<file path="config.mk">
export PLATFORM = ihp-sg13g2
export DESIGN_NAME = sorted_mem_reader
export DESIGN_NICKNAME = d
export VERILOG_FILES = /design/src/rtl/sort_pkg.sv /design/src/rtl/rd_skid_buf.sv /design/src/rtl/sorted_mem_reader.sv
export SDC_FILE = /design/constraint.sdc
export NUM_CORES = 1
export LEC_CHECK = 0
export ABC_CLOCK_PERIOD_IN_PS = 1600
export BUFFER_PORTS_ARGS = -buffer_cell sg13g2_buf_2
export CAP_MARGIN = 5
export CORE_MARGIN = 20
export CORE_UTILIZATION = 40
export DETAILED_ROUTE_END_ITERATION = 16
export GPL_TIMING_DRIVEN = 0
export SLEW_MARGIN = 20
export SYNTH_ARGS = -nofsm -noshare
export SYNTH_HDL_FRONTEND = slang
export SYNTH_SLANG_ARGS = --single-unit
export TNS_END_PERCENT = 1
</file>
<file path="constraint.sdc">
create_clock -name clk -period 1.6 [get_ports clk]
set_input_delay 0.24 -clock clk [delete_from_list [all_inputs] [get_ports clk]]
set_output_delay 0.24 -clock clk [all_outputs]
set_load 0.02 [all_outputs]
</file>
<file path="src/rtl/sort_pkg.sv">
// Shared constants and types for the sort datapath read-out side.
// Holds array geometry, the reader FSM states and the buffer entry layout.
package sort_pkg;

    localparam int DEPTH  = 32;
    localparam int ADR_W  = $clog2(DEPTH);
    localparam int DATA_W = 8;

    typedef enum logic [1:0] {
        IDLE,
        RUN,
        FIN
    } rd_state_t;

    // One buffered element: data plus "came from address DEPTH-1" tag.
    typedef struct packed {
        logic [DATA_W-1:0] data;
        logic              last;
    } rd_ent_t;

endpackage

</file>
<file path="src/rtl/rd_skid_buf.sv">
// Two-entry FIFO absorbing the memory's one-cycle read latency.
// Ports: clk, rst (sync, high), push_i/push_ent_i, pop_i, occ_o, head_o, head_vld_o.
module rd_skid_buf
    import sort_pkg::*;
(
    input  logic       clk,
    input  logic       rst,
    input  logic       push_i,
    input  rd_ent_t    push_ent_i,
    input  logic       pop_i,
    output logic [1:0] occ_o,
    output rd_ent_t    head_o,
    output logic       head_vld_o
);

    rd_ent_t    ent0_q, ent0_d;
    rd_ent_t    ent1_q, ent1_d;
    logic [1:0] occ_q, occ_d;

    always_comb begin
        ent0_d = ent0_q;
        ent1_d = ent1_q;
        occ_d  = occ_q;
        unique case ({push_i, pop_i})
            2'b10: begin
                if (occ_q == 2'd0) ent0_d = push_ent_i;
                else               ent1_d = push_ent_i;
                occ_d = occ_q + 2'd1;
            end
            2'b01: begin
                // Draining to empty keeps the data but drops the last tag
                // so a stale tag never shows after the run.
                if (occ_q == 2'd2) ent0_d = ent1_q;
                else               ent0_d.last = 1'b0;
                occ_d = occ_q - 2'd1;
            end
            2'b11: begin
                if (occ_q == 2'd2) begin
                    ent0_d = ent1_q;
                    ent1_d = push_ent_i;
                end else begin
                    ent0_d = push_ent_i;
                end
            end
            default: ;
        endcase
    end

    always_ff @(posedge clk) begin
        if (rst) begin
            ent0_q <= '0;
            ent1_q <= '0;
            occ_q  <= 2'd0;
        end else begin
            ent0_q <= ent0_d;
            ent1_q <= ent1_d;
            occ_q  <= occ_d;
        end
    end

    assign occ_o      = occ_q;
    assign head_o     = ent0_q;
    assign head_vld_o = (occ_q != 2'd0);

endmodule

</file>
<file path="src/rtl/sorted_mem_reader.sv">
// Streams the sorted array out of memory over valid/ready, checking order.
// Ports: start/busy/done control, mem_rd/mem_adr/mem_data read port,
// out_valid/out_ready/out_data/out_last stream, sticky order_err flag.
module sorted_mem_reader
    import sort_pkg::*;
(
    input  logic              clk,
    input  logic              rst,
    input  logic              start,
    output logic              mem_rd,
    output logic [ADR_W-1:0]  mem_adr,
    input  logic [DATA_W-1:0] mem_data,
    output logic              out_valid,
    input  logic              out_ready,
    output logic [DATA_W-1:0] out_data,
    output logic              out_last,
    output logic              busy,
    output logic              done,
    output logic              order_err
);

    localparam logic [ADR_W:0]   DEPTH_C  = (ADR_W + 1)'(DEPTH);
    localparam logic [ADR_W-1:0] LAST_ADR = ADR_W'(DEPTH - 1);

    rd_state_t         state_q;
    logic [ADR_W-1:0]  adr_q;
    logic [ADR_W:0]    issued_q;
    logic              inflight_q;
    logic              infl_last_q;
    logic [DATA_W-1:0] prev_q;
    logic              have_prev_q;
    logic              err_q;
    logic              done_q;

    logic [1:0] occ;
    rd_ent_t    head;
    logic       head_vld;
    logic       pop;
    logic       issue;
    logic [2:0] pend;

    assign pop  = head_vld & out_ready;
    // Entries that will be held after this cycle if nothing new is issued.
    assign pend = {1'b0, occ} + {2'b00, inflight_q} - {2'b00, pop};
    assign issue = (state_q == RUN) && (issued_q < DEPTH_C) && (pend < 3'd2);

    rd_skid_buf u_buf (
        .clk        (clk),
        .rst        (rst),
        .push_i     (inflight_q),
        .push_ent_i ('{data: mem_data, last: infl_last_q}),
        .pop_i      (pop),
        .occ_o      (occ),
        .head_o     (head),
        .head_vld_o (head_vld)
    );

    always_ff @(posedge clk) begin
        if (rst) begin
            state_q     <= IDLE;
            adr_q       <= '0;
            issued_q    <= '0;
            inflight_q  <= 1'b0;
            infl_last_q <= 1'b0;
            prev_q      <= '0;
            have_prev_q <= 1'b0;
            err_q       <= 1'b0;
            done_q      <= 1'b0;
        end else begin
            inflight_q  <= issue;
            infl_last_q <= issue && (adr_q == LAST_ADR);
            done_q      <= 1'b0;
            if (issue) begin
                issued_q <= issued_q + 1'b1;
                if (adr_q != LAST_ADR) adr_q <= adr_q + 1'b1;
            end
            if (pop) begin
                if (have_prev_q && (head.data < prev_q)) err_q <= 1'b1;
                prev_q      <= head.data;
                have_prev_q <= 1'b1;
            end
            unique case (state_q)
                IDLE: begin
                    if (start) begin
                        state_q     <= RUN;
                        adr_q       <= '0;
                        issued_q    <= '0;
                        have_prev_q <= 1'b0;
                        err_q       <= 1'b0;
                    end
                end
                RUN: begin
                    if (pop && head.last) begin
                        state_q <= FIN;
                        done_q  <= 1'b1;
                    end
                end
                FIN:     state_q <= IDLE;
                default: state_q <= IDLE;
            endcase
        end
    end

    assign mem_rd    = issue;
    assign mem_adr   = adr_q;
    assign busy      = (state_q != IDLE);
    assign out_valid = head_vld;
    assign out_data  = head.data;
    assign out_last  = head.last;
    assign done      = done_q;
    assign order_err = err_q;

endmodule

</file>
== Word-level counts from Yosys, hierarchy flattened ==
Index checks and enable logic that the tools add are counted.

* Output and inout port bits: 19
* Flip-flop bits (word level): 46
* Bits of input ports: 12
* Word-level logic and storage cells: 82

* Add/sub/neg operators: 6
* Muxes and demuxes: 27
* Reductions and logical operators: 17
* Eq/ne operators: 13
* Bitwise gates (word level): 2
* Magnitude comparators: 3

{| class="wikitable"
|+ Operator list
! operator !! count
|-
| $mux W9 || 4
|-
| $pmux W9 S3 || 1
|-
| $mux W5 || 4
|-
| $mux W6 || 3
|-
| $pmux W9 S2 || 1
|-
| $mux W1 || 9
|-
| $lt A8 B8 Y1 || 1
|-
| $mux W8 || 1
|-
| $ne A2 B1 Y1 const B || 4
|-
| $pmux W2 S2 || 2
|-
| $reduce_bool A2 Y1 || 4
|-
| $add A6 B1 Y6 const B || 1
|-
| $eq A2 B2 Y1 const B || 3
|-
| $lt A6 B6 Y1 const B || 1
|-
| $reduce_and A3 Y1 || 2
|-
| $add A5 B1 Y5 const B || 1
|-
| $eq A5 B5 Y1 const B || 1
|-
| $logic_and A1 B1 Y1 || 5
|-
| $ne A5 B5 Y1 const B || 1
|-
| $eq A2 B1 Y1 const B || 2
|-
| $logic_not A2 Y1 || 2
|-
| $mux W2 || 2
|-
| $ne A2 B2 Y1 const B || 2
|-
| $reduce_and A2 Y1 || 2
|-
| other kinds (9) || 9
|}

== Logic depth before layout (Yosys ltp) ==
Gate-level depths: netlist of the first run.

* Depth in word-level cells: 8
* Depth in mapped cells: 7
* Depth with buffers taken out: 5

== Modules after synthesis ==
From an unflattened synthesis of the first run, not the netlist that was laid out.

* Cell total of the unflattened synthesis: 260
* Area, all modules: 4459.5 um2

{| class="wikitable"
|+ By module, submodules not included
! module !! cells each !! instances !! seq. area each (um2) !! area an instance (um2)
|-
| sorted_mem_reader || 147 || 1 || 1273.7 || 2398.6
|-
| rd_skid_buf || 113 || 1 || 979.8 || 2060.9
|}

== Worst setup path before layout of the first run ==
No wires, ideal clock.

* Kind: reg-to-reg
* Start: register inflight_q
* End: register issued_q[5]
* Cell stages (with the launch flop): 8
* Period minus slack after synthesis: 1.102 ns
* Slack: 0.498 ns
* Path buffers: 3
* Library setup time: 0.124 ns
* Arrival: 0.977 ns
* Required time: 1.476 ns
* Path through: dfrbpq_1 buf_16 o21ai_1 and3_1 buf_8 buf_16 nand4_1 a21oi_1

* Longest elaborated chain between the ends: 7

{| class="wikitable"
|+ Ends and longest elaborated chain
! what !! line !! source
|-
| from (decl) || sorted_mem_reader.sv:28 || <nowiki>logic inflight_q;</nowiki>
|-
| from (signal assigned) || sorted_mem_reader.sv:70 || <nowiki>inflight_q <= issue;</nowiki>
|-
| $add A2 B1 Y3 (*) || sorted_mem_reader.sv:44 || <nowiki>assign pend = {1'b0, occ} + {2'b00, inflight_q} - {2'b00, pop};</nowiki>
|-
| $sub A3 B1 Y3 (*) || sorted_mem_reader.sv:44 ||
|-
| $lt A3 B2 Y1 (*) || sorted_mem_reader.sv:45 || <nowiki>assign issue = (state_q == RUN) && (issued_q < DEPTH_C) && (pend < 3'd2);</nowiki>
|-
| $logic_and A1 B1 Y1 (*) || sorted_mem_reader.sv:45 ||
|-
| via mem_rd || sorted_mem_reader.sv:10 || <nowiki>output logic mem_rd,</nowiki>
|-
| $mux W6 (*) || sorted_mem_reader.sv:73 || <nowiki>if (issue) begin</nowiki>
|-
| $mux W6 || sorted_mem_reader.sv:84 || <nowiki>if (start) begin</nowiki>
|-
| $mux W6 (*) || sorted_mem_reader.sv:82 || <nowiki>unique case (state_q)</nowiki>
|-
| to (signal assigned) || sorted_mem_reader.sv:74 || <nowiki>issued_q <= issued_q + 1'b1;</nowiki>
|-
| to (decl) || sorted_mem_reader.sv:27 || <nowiki>logic [ADR_W:0] issued_q;</nowiki>
|}

Mark *: on every way through the listed nets, which the timed path passes. The rest lies on a longest branch.
A chain may end at the register's enable or synchronous reset.

== Worst setup path after layout of the first run ==
* Start: register inflight_q
* End: output port mem_rd

* Longest elaborated chain between the ends: 4

{| class="wikitable"
|+ Ends and longest elaborated chain
! what !! line
|-
| $add A2 B1 Y3 || sorted_mem_reader.sv:44
|-
| $sub A3 B1 Y3 || sorted_mem_reader.sv:44
|-
| $lt A3 B2 Y1 || sorted_mem_reader.sv:45
|-
| $logic_and A1 B1 Y1 || sorted_mem_reader.sv:45
|-
| to (decl) || sorted_mem_reader.sv:10
|}

Every way passes these cells.

==> results of run 1 <==
-- cells in the final DEF, fill, tap and decap left out --
master and instances:
nor2_1 11, a221oi_1 12, and4_1 5, mux2_1 11
xnor2_1 4, nand2_1 22, a22oi_1 3, tiehi 46
or2_1 2, xor2_1 4, inv_1 21, inv_2 2
a21oi_1 24, buf_1 18, o21ai_1 10, dfrbpq_1 46
nand2b_1 11, nand4_1 7, and2_1 16, nor2b_1 5
buf_16 2, and3_1 3, nand3_1 4, a21oi_2 1
buf_2 36, buf_8 1, nor3_1 7, buf_4 10
-- stage by stage --
stage	power [mW]	setup slack, ns	cells	utilization
after floorplan	1.83	0.498	290	-
after global placement	1.91	0.265	320	0.481
after detailed placement	1.93	0.0241	332	0.489
after CTS	2.38	0.102	344	0.504
after global routing	2.45	0.0104	344	0.504
final	2.36	0.125	344	0.504
-- report_power, final --
| group | switching (mW) | total [mW] | internal (mW) |
|---|---|---|---|
| combinational | 0.155 | 0.270 | 0.115 |
| clock | 0.246 | 0.457 | 0.211 |
| sequential | 0.0260 | 1.63 | 1.61 |
| total | 0.427 | 2.36 | 1.93 |
-- metal layers --
metal,vias up,share of wire
Metal2,798,0.54
Metal4,0,0.019
Metal3,21,0.44
Metal1,1027,-
Metal5,-,0
-- layout make-up --
class / instances / share of cell area
Clock buffer: 9 / 0.0256
Multi-Input combinational cell: 162 / 0.329
Buffer: 15 / 0.0429
Clock inverter: 2 / 0.00213
Timing Repair Buffer: 43 / 0.0717
Tie cell: 46 / 0.0653
Sequential cell: 46 / 0.441
Inverter: 21 / 0.0231
-- how the worst max path moves through the flow --
stage	startpoint	endpoint	slack, ns
after global routing	state_q[0]$_SDFFE_PP0P_	mem_rd	0.01
after global placement	out_ready	mem_rd	0.27
after floorplan	inflight_q$_SDFF_PP0_	issued_q[5]$_SDFF_PP0_	0.50
after CTS	inflight_q$_SDFF_PP0_	mem_rd	0.10
final	inflight_q$_SDFF_PP0_	mem_rd	0.12
after detailed placement	inflight_q$_SDFF_PP0_	mem_adr[2]$_SDFF_PP0_	0.02
-- critical path: cells and delay by family (launching register included) --
kind	cells	cell delay [ns]
AOI/OAI and AO/OA	1	0.15
buffers and inverters	5	0.48
DFF	1	0.21
and+or+nand+nor	1	0.17
-- cells by family (layout without fill, tap and decap cells) --
group	count (synthesis)	count (layout)
simple gates	93	93
compound gates	50	50
flops	46	46
buf+inv	36	90
mux	11	11
xor+xnor	8	8
other cells	1	46
-- flip-flops by register name, indices dropped and copies added, names as in the netlist --
signal        count
u_buf.head_o      9
order_err         1
u_buf.ent1_q      9
inflight_q        1
u_buf.occ_o       2
prev_q            8
have_prev_q       1
infl_last_q       1
done              1
state_q           2
mem_adr           5
issued_q          6
-- synth_stat cells (2+ instances only) --
cell	n
a21oi_1	24
a221oi_1	12
a22oi_1	3
and2_1	16
and3_1	3
and4_1	5
buf_1	5
buf_16	2
buf_2	6
dfrbpq_1	46
inv_1	19
inv_2	2
mux2_1	11
nand2_1	22
nand2b_1	11
nand3_1	4
nand4_1	7
nor2_1	11
nor2b_1	5
nor3_1	7
o21ai_1	10
or2_1	2
xnor2_1	4
xor2_1	4
-- what timing repair did --
item	in CTS	in global routing
setup buffers	1	0
resized for setup	0	0
setup endpoints to repair	2	0
==> flow_summary.toml, run 1 <==
[synth]
synth_mux_area_frac = 0.0467
syn_inst = 245
synth_comb_area_leader = "simple AND/OR/NAND/NOR gates"
synthTopCellsByArea = "dfrbpq_1 53%, a21oi_1 5.1%, mux2_1 4.7%"
synth-simple-area-share = 0.195
ys_ff_latch = 46
synth_area_sq_mm = 0.00428
yosysSeqAreaShare = 0.527
synth_xor_area_frac = 0.0271
yosysWarningCount = 1
avgSynthCellArea_sq_um = 17.5
yosys.area.top_type_share = 0.527
synth_cell_type_count = 28
synth-compound-area-share = 0.124
yosys.area.top_type = "dfrbpq_1"
synthFlopType = "dfrbpq_1"

[global_route]
grt_use_metal2 = 0.129
first_global_vias = 1929
grt_max_degree = 9
grt_overflow = 0
grt_first_pass_wirelength_mm = 11.7
grt_util_metal3 = 0.0837
antenna_found_initial = 0
grt.busiest_layer = "Metal2"
track_usage = 0.0519
use_metal4 = 0

[sta]
rsz0062_at_grt = "false"
slew_violations = 0
slew_headroom = 0.874
setup_violations = 0
max_freq_mhz = 678
tightestPinTransition_ns = 0.315
drv_fanout = 0
tns_ns = 0
fin_crit_ns = 1.48
hold_viol_final = 0
skew_ns = 0.00530
hold-worst-slack_ns = 0.204
finalCritPeriodShare = 0.922

[cts]
cts_sinks = 46
root_buffer = "buf_4"
ctsHoldBuffers = 0
cts_made_buffers = 9
insertion_delay_ns = 0.23
clk_pin_slew_ns = 0.04
tritoncts = "built"
clock_path_buffers = 2
ctsHtreeMaxLevel = 3

[floorplanning]
dieArea_sq_mm = 0.0206
initial_utilization = 0.422
coreArea_sq_mm = 0.0101
die_w_microns = 143
row_count = 26
ioPinCount = 31
well_tap_count = 0
die_height_microns = 143

[worst_setup_path]
cp_common_cell = "buf_16"
cp_cell_sequence = "buf_16 > buf_1 > o21ai_1 > and3_1 > buf_8 > buf_16 > buf_2"
timing.rr.end = "u_buf.head_o[5]$_SDFFE_PP0P_"
required_ns = 1.36
end_kind = "output port"
path_class = "reg2out"
crit_path_start_kind = "flip-flop"
r2r_slack_ns = 0.16
r2r_start = "u_buf.occ_o[0]$_SDFFE_PP0P_"
reg2reg_depth = 8
worstPathArrival_ns = 1.24
critPathMaxFanout = 8
max_stage_delay_ns = 0.21
cpMaxStageDelayCell = "dfrbpq_1"

[worst_hold_path]
min_from = "mem_data[3]"
min_to = "u_buf.head_o[4]$_SDFFE_PP0P_"
hold_depth = 3
worstHoldPathType = "in2reg"

[cells_and_area]
fin_nets = 356
drive_gt1_frac = 0.151
syn_to_final_growth_pct = 19.5
fill_cells = 596
multi_input_area_sq_mm = 0.00168
design_area_sq_mm = 0.00511
num_antenna_cells = 0
ff_latch_area_sq_mm = 0.00225

[drt]
metal3_length_mm = 3.22
dr.pass1.iters = 4
finalWirelength_mm = 7.35
vias_per_cell = 5.37
ant_nets = 0
drcViolationCount = 0
vias = 1846
first_iter_violations = 80
metal2Wirelength_mm = 3.99
metal4WireLength_microns = 141
wl_per_cell_microns = 21.4

[status]
outcome = "completed"

[job]
max_cap_violations = 0

[placement]
portBuffers = 30
post_dp_cell_area_sq_mm = 0.00496
routabilityCongestion = 0.484
dpl.hpwl_mm = 5.65

[power_and_ir_drop]
vdd_drop_max_mv = 4.17
power.leakage_nw = 335
power_density_mw_per_mm2 = 462
Power figures use the tool's default switching activity.
==> inputs of run 2 (changes only) <==
- CTS_CLUSTER_DIAMETER: not set -> 100
- SYNTH_HIERARCHICAL: not set -> 1
==> run 2 against run 1 <==
Compared with the run above:
- power grew 34%
- first-iteration DRC count decreased by 19%
- worst setup slack worse by 0.059 ns
- critical path depth unchanged
- clock skew fell by 0.0013 ns
- highest routed layer unchanged
- routed wire length up 2.3%
==> flow_summary.toml, run 2 <==
[power_and_ir_drop]
power.leakage_nw = 356
vdd_drop_max_mv = 5.36
power_density_mw_per_mm2 = 588

[sta]
skew_ns = 0.00396
slew_violations = 0
tightestPinTransition_ns = 0.336
finalCritPeriodShare = 0.959
setup_violations = 0
slew_headroom = 0.866
fin_crit_ns = 1.53
hold-worst-slack_ns = 0.218
max_freq_mhz = 652
rsz0062_at_grt = "true"
setup_ws_ns = 0.0661
hold_viol_final = 0
drv_fanout = 0

[drt]
vias = 1937
ant_nets = 0
finalWirelength_mm = 7.52
dr.pass1.iters = 4
vias_per_cell = 5.34
drcViolationCount = 0
wl_per_cell_microns = 20.7
first_iter_violations = 65

[worst_setup_path]
required_ns = 1.36
critPathTopFamily = "simple AND/OR/NAND/NOR gates"
worstPathArrival_ns = 1.29
crit_path_start_kind = "flip-flop"
reg2reg_depth = 12
critPathMaxFanout = 5
crit_buf_inv = 3
end_kind = "output port"
cpMaxStageDelayCell = "mux2_2"
cp_cell_sequence = "buf_8 > or2_2 > nand3b_1 > mux2_2 > nor3_2 > buf_8 > buf_2"
cp.depth = 7
max_stage_delay_ns = 0.22
cp_common_cell = "buf_8"
path_class = "reg2out"

[job]
max_cap_violations = 0

[synth]
syn_inst = 260
yosysWarningCount = 4
synthFlopType = "dfrbpq_1"
synthTopCellsByArea = "dfrbpq_1 51%, mux2_1 4.9%, nor2_1 3.9%"
synth_most_common_cell = "dfrbpq_1"
synth_area_sq_mm = 0.00446
ys_ff_latch = 46
yosys.area.top_type_share = 0.505
avgSynthCellArea_sq_um = 17.2
yosysSeqAreaShare = 0.505
synth_cell_type_count = 37
synth_common_cells = "46 x dfrbpq_1, 24 x nor2_1, 22 x nand2_1"
yosys.area.top_type = "dfrbpq_1"

[cells_and_area]
design_area_sq_mm = 0.00537
multi_input_area_sq_mm = 0.00189
fill_cells = 634
num_antenna_cells = 0
drive_gt1_frac = 0.165
fin_nets = 375
final_common_cell = "tiehi"
layout_common_cells = "46 x tiehi, 45 x dfrbpq_1, 30 x buf_2"
syn_to_final_growth_pct = 20.3
ff_latch_area_sq_mm = 0.00226

[floorplanning]
dieArea_sq_mm = 0.0212
well_tap_count = 0
coreArea_sq_mm = 0.0107
die_w_microns = 146
initial_utilization = 0.416
row_count = 27
ioPinCount = 31
die_height_microns = 146

[global_route]
first_global_vias = 2058
track_usage = 0.0509
grt_max_degree = 9
antenna_found_initial = 0
grt_first_pass_wirelength_mm = 12.4
grt_overflow = 0

[placement]
portBuffers = 30
dpl.hpwl_mm = 5.65
post-place-ws_ns = -0.200
routabilityCongestion = 0.471
post_dp_cell_area_sq_mm = 0.00515

[cts]
ctsHtreeMaxLevel = 3
root_buffer = "buf_4"
cts_sinks = 46
cts_made_buffers = 9
tritoncts = "built"
clk_pin_slew_ns = 0.05
clock_path_buffers = 2
insertion_delay_ns = 0.23
ctsHoldBuffers = 0

[worst_hold_path]
hold_depth = 3
worstHoldPathType = "in2reg"

[status]
outcome = "completed"
==> run 2: cell types whose count changed after synthesis, moves of 6 or more <==
cell and change:
and2_1 -6, nor2_1 +13, a21oi_1 -6, nor2b_1 +12
==> run 2: cell families after synthesis <==
| group | share of synthesized area |
|---|---|
| simple gates | 0.234 |
| other cells | 0.00325 |
| xor+xnor | 0.0260 |
| buf+inv | 0.0692 |
| compound gates | 0.114 |
| mux | 0.0488 |
| flops | 0.505 |
==> run 2: worst paths after layout <==
| check | slack [ns] | end | start |
|---|---|---|---|
| setup / recovery | 0.07 | mem_rd | u_buf/occ_o[0]$_SDFFE_PP0P_ |
| hold / removal | 0.22 | state_q[0]$_SDFFE_PP0P_ | start |
| setup reg to reg | 0.08 | u_buf/head_o[7]$_SDFFE_PP0P_ | u_buf/occ_o[0]$_SDFFE_PP0P_ |
| hold reg to reg | 0.29 | have_prev_q$_SDFF_PP0_ | have_prev_q$_SDFF_PP0_ |
==> run 2: worst min-delay path: stages <==
cell	delay, ns
buf_2	0.06
o21ai_1	0.08
nor2b_1	0.03
==> run 2: area by class of cell <==
type,instances,share of cell area
clock inverter,2,0.00203
multi-input combinational,183,0.352
inverter,16,0.0196
sequential,46,0.420
tie,46,0.0622
timing repair buffer,49,0.0835
buffer,12,0.0362
clock buffer,9,0.0243
==> run 2: repair_timing <==
item                                   4_1_cts  5_1_grt
setup buffers                                1        5
setup endpoints to repair                   25       20
gates resized for setup                      8        4
endpoints found under the hold margin        0        0
cloned                                       0        0
pin swaps                                    3        5
==> run 2: stage by stage <==
stage / cells / setup TNS [ns] / power (mW) / util
2_1_floorplan: 304 / 0 / 2.41 / -
3_3_place_gp: 334 / -1.53 / 2.63 / 0.471
3_5_place_dp: 347 / -3.50 / 2.67 / 0.480
4_1_cts: 358 / -0.00514 / 3.15 / 0.495
5_1_grt: 363 / -0.0176 / 3.32 / 0.500
6_report: 363 / 0 / 3.16 / 0.500
==> run 2: report_power, final <==
part | switching [mW] | internal [mW]
registers | 0.0898 | 1.74
logic | 0.452 | 0.408
clock network | 0.256 | 0.211
total | 0.797 | 2.36
==> run 2: routing by layer <==
layer / share of wire / wire [microns] / track usage
Metal4: 0.0090 / 68 / 0
Metal5: 0 / 0 / 0
Metal3: 0.41 / 3090 / 0.0749
Metal2: 0.58 / 4370 / 0.137
==> inputs of run 3 (changes only) <==
- ABC_CLOCK_PERIOD_IN_PS: 1600 -> 1400
- CORE_UTILIZATION: 40 -> 30
- SLEW_MARGIN: 20 -> not set
- clock period: 1.6 -> 1.4 ns (I/O delays scaled with it)
==> run 3 against run 2 <==
Compared with the run above:
- the flow now finishes with violations (negative setup slack)
- utilization down 11 points
- first-iteration DRC count increased by 17%
- combinational power grew 35%
- non-clock buffer count rose by 9
- critical path depth grew 2
- power increased by 20%
- clock skew is 0.0015 ns higher
- sequential share of layout area shrank 1.5 points
- register-to-register slack lost 0.08 ns
- critical path type is now reg2reg
==> flow_summary.toml, run 3 (synthesis results as in run 2) <==
[status]
violations = "negative setup slack"
outcome = "finished, violations left"

[cts]
cts_sinks = 46
ctsHoldBuffers = 0
clock_path_buffers = 2
cts_made_buffers = 9
ctsHtreeMaxLevel = 3
tritoncts = "built"
insertion_delay_ns = 0.23
root_buffer = "buf_4"
clk_pin_slew_ns = 0.05

[worst_setup_path]
crit_path_start_kind = "flip-flop"
worstPathArrival_ns = 1.52
path_class = "reg2reg"
critPathMaxFanout = 4
required_ns = 1.51
end_kind = "flip-flop"

[drt]
ant_nets = 0
first_iter_violations = 76
dr.pass1.iters = 4
finalWirelength_mm = 8.00
drcViolationCount = 0
wl_per_cell_microns = 21.5
vias_per_cell = 5.33
vias = 1984

[sta]
max_freq_mhz = 712
hold_viol_final = 0
setup_violations = 2
rsz0062_at_grt = "true"
fin_crit_ns = 1.40
drv_fanout = 0
tightestPinTransition_ns = 0.352
slew_violations = 0
skew_ns = 0.00543
setup_ws_ns = -0.00376
hold-worst-slack_ns = 0.192
finalCritPeriodShare = 1.00
slew_headroom = 0.860

[cells_and_area]
final_common_cell = "tiehi"
drive_gt1_frac = 0.194
multi_input_area_sq_mm = 0.00191
syn_to_final_growth_pct = 24.8
num_antenna_cells = 0
design_area_sq_mm = 0.00557
fin_nets = 384
ff_latch_area_sq_mm = 0.00226
fill_cells = 923
layout_common_cells = "46 x tiehi, 44 x dfrbpq_1, 35 x buf_2"

[job]
max_cap_violations = 0

[placement]
portBuffers = 30
post-place-ws_ns = -0.390
dpl.hpwl_mm = 6.00
routabilityCongestion = 0.474
post_dp_cell_area_sq_mm = 0.00515

[global_route]
first_global_vias = 2101
grt_max_degree = 9
antenna_found_initial = 0
grt_first_pass_wirelength_mm = 13.1
grt_overflow = 0
track_usage = 0.0436

[worst_hold_path]
worstHoldPathType = "in2reg"

[power_and_ir_drop]
vdd_drop_max_mv = 6.09
total_power_mw = 3.79
power_density_mw_per_mm2 = 680
power.leakage_nw = 563

[floorplanning]
well_tap_count = 0
coreArea_sq_mm = 0.0142
initial_utilization = 0.313
die_height_microns = 162
dieArea_sq_mm = 0.0262
ioPinCount = 31
die_w_microns = 162
row_count = 31
[run 3: changes by cell type in the layout (fill, tap and decap cells not counted), moves of 3 or more]
cell	delta
buf_16	+3
buf_1	+5
buf_4	-5
nor2b_2	+4
nor2b_1	-4
buf_2	+5
[run 3: power by group]
part / switching (mW) / internal, mW
logic: 0.576 / 0.583
clock network: 0.299 / 0.241
registers: 0.0991 / 1.99
total: 0.974 / 2.81
[run 3: cell type report]
| class | instances | share of cell area |
|---|---|---|
| Multi-Input combinational cell | 183 | 0.343 |
| Sequential cell | 46 | 0.405 |
| Inverter | 16 | 0.0202 |
| Buffer | 10 | 0.0404 |
| Clock buffer | 9 | 0.0235 |
| Clock inverter | 2 | 0.00196 |
| Timing Repair Buffer | 60 | 0.105 |
| Tie cell | 46 | 0.0600 |
[run 3: critical path, stage by stage, from the launching register on]
cell and delay (ns):
dfrbpq_2 0.20, buf_8 0.07, or2_2 0.15, nand3b_1 0.06
mux2_2 0.19, buf_1 0.07, buf_1 0.09, nor4_1 0.24
xnor2_1 0.15, nor2_1 0.05
[run 3: stage by stage]
stage	utilization	cells	setup TNS, ns
floorplan	-	304	0
global placement	0.355	334	-2.70
detailed placement	0.362	347	-8.85
CTS	0.381	369	0
global route	0.391	372	-0.772
finish	0.391	372	-0.00571
[run 3: path summary, 6_finish.rpt]
path | depth (start not counted) | slack, ns | to | startpoint
max | 9 | -0.004 | issued_q[4]$_SDFF_PP0_ | u_buf/occ_o[0]$_SDFFE_PP0P_
min | 3 | 0.19 | state_q[0]$_SDFFE_PP0P_ | start
max reg2reg | 9 | -0.004 | issued_q[4]$_SDFF_PP0_ | u_buf/occ_o[0]$_SDFFE_PP0P_
min reg2reg | 2 | 0.29 | issued_q[5]$_SDFF_PP0_ | issued_q[5]$_SDFF_PP0_
[run 3: repair_timing]
action | CTS | global route
setup buffers | 14 | 3
resized for setup | 18 | 16
pin swaps | 6 | 8
setup endpoints to repair | 34 | 25
[run 3: metal layers]
metal / vias to the layer above / routed length [microns] / track usage
Metal5: - / 5 / 0
Metal4: 2 / 52 / 0
Metal3: 15 / 3230 / 0.0626
Metal2: 849 / 4710 / 0.118
Metal1: 1118 / - / -
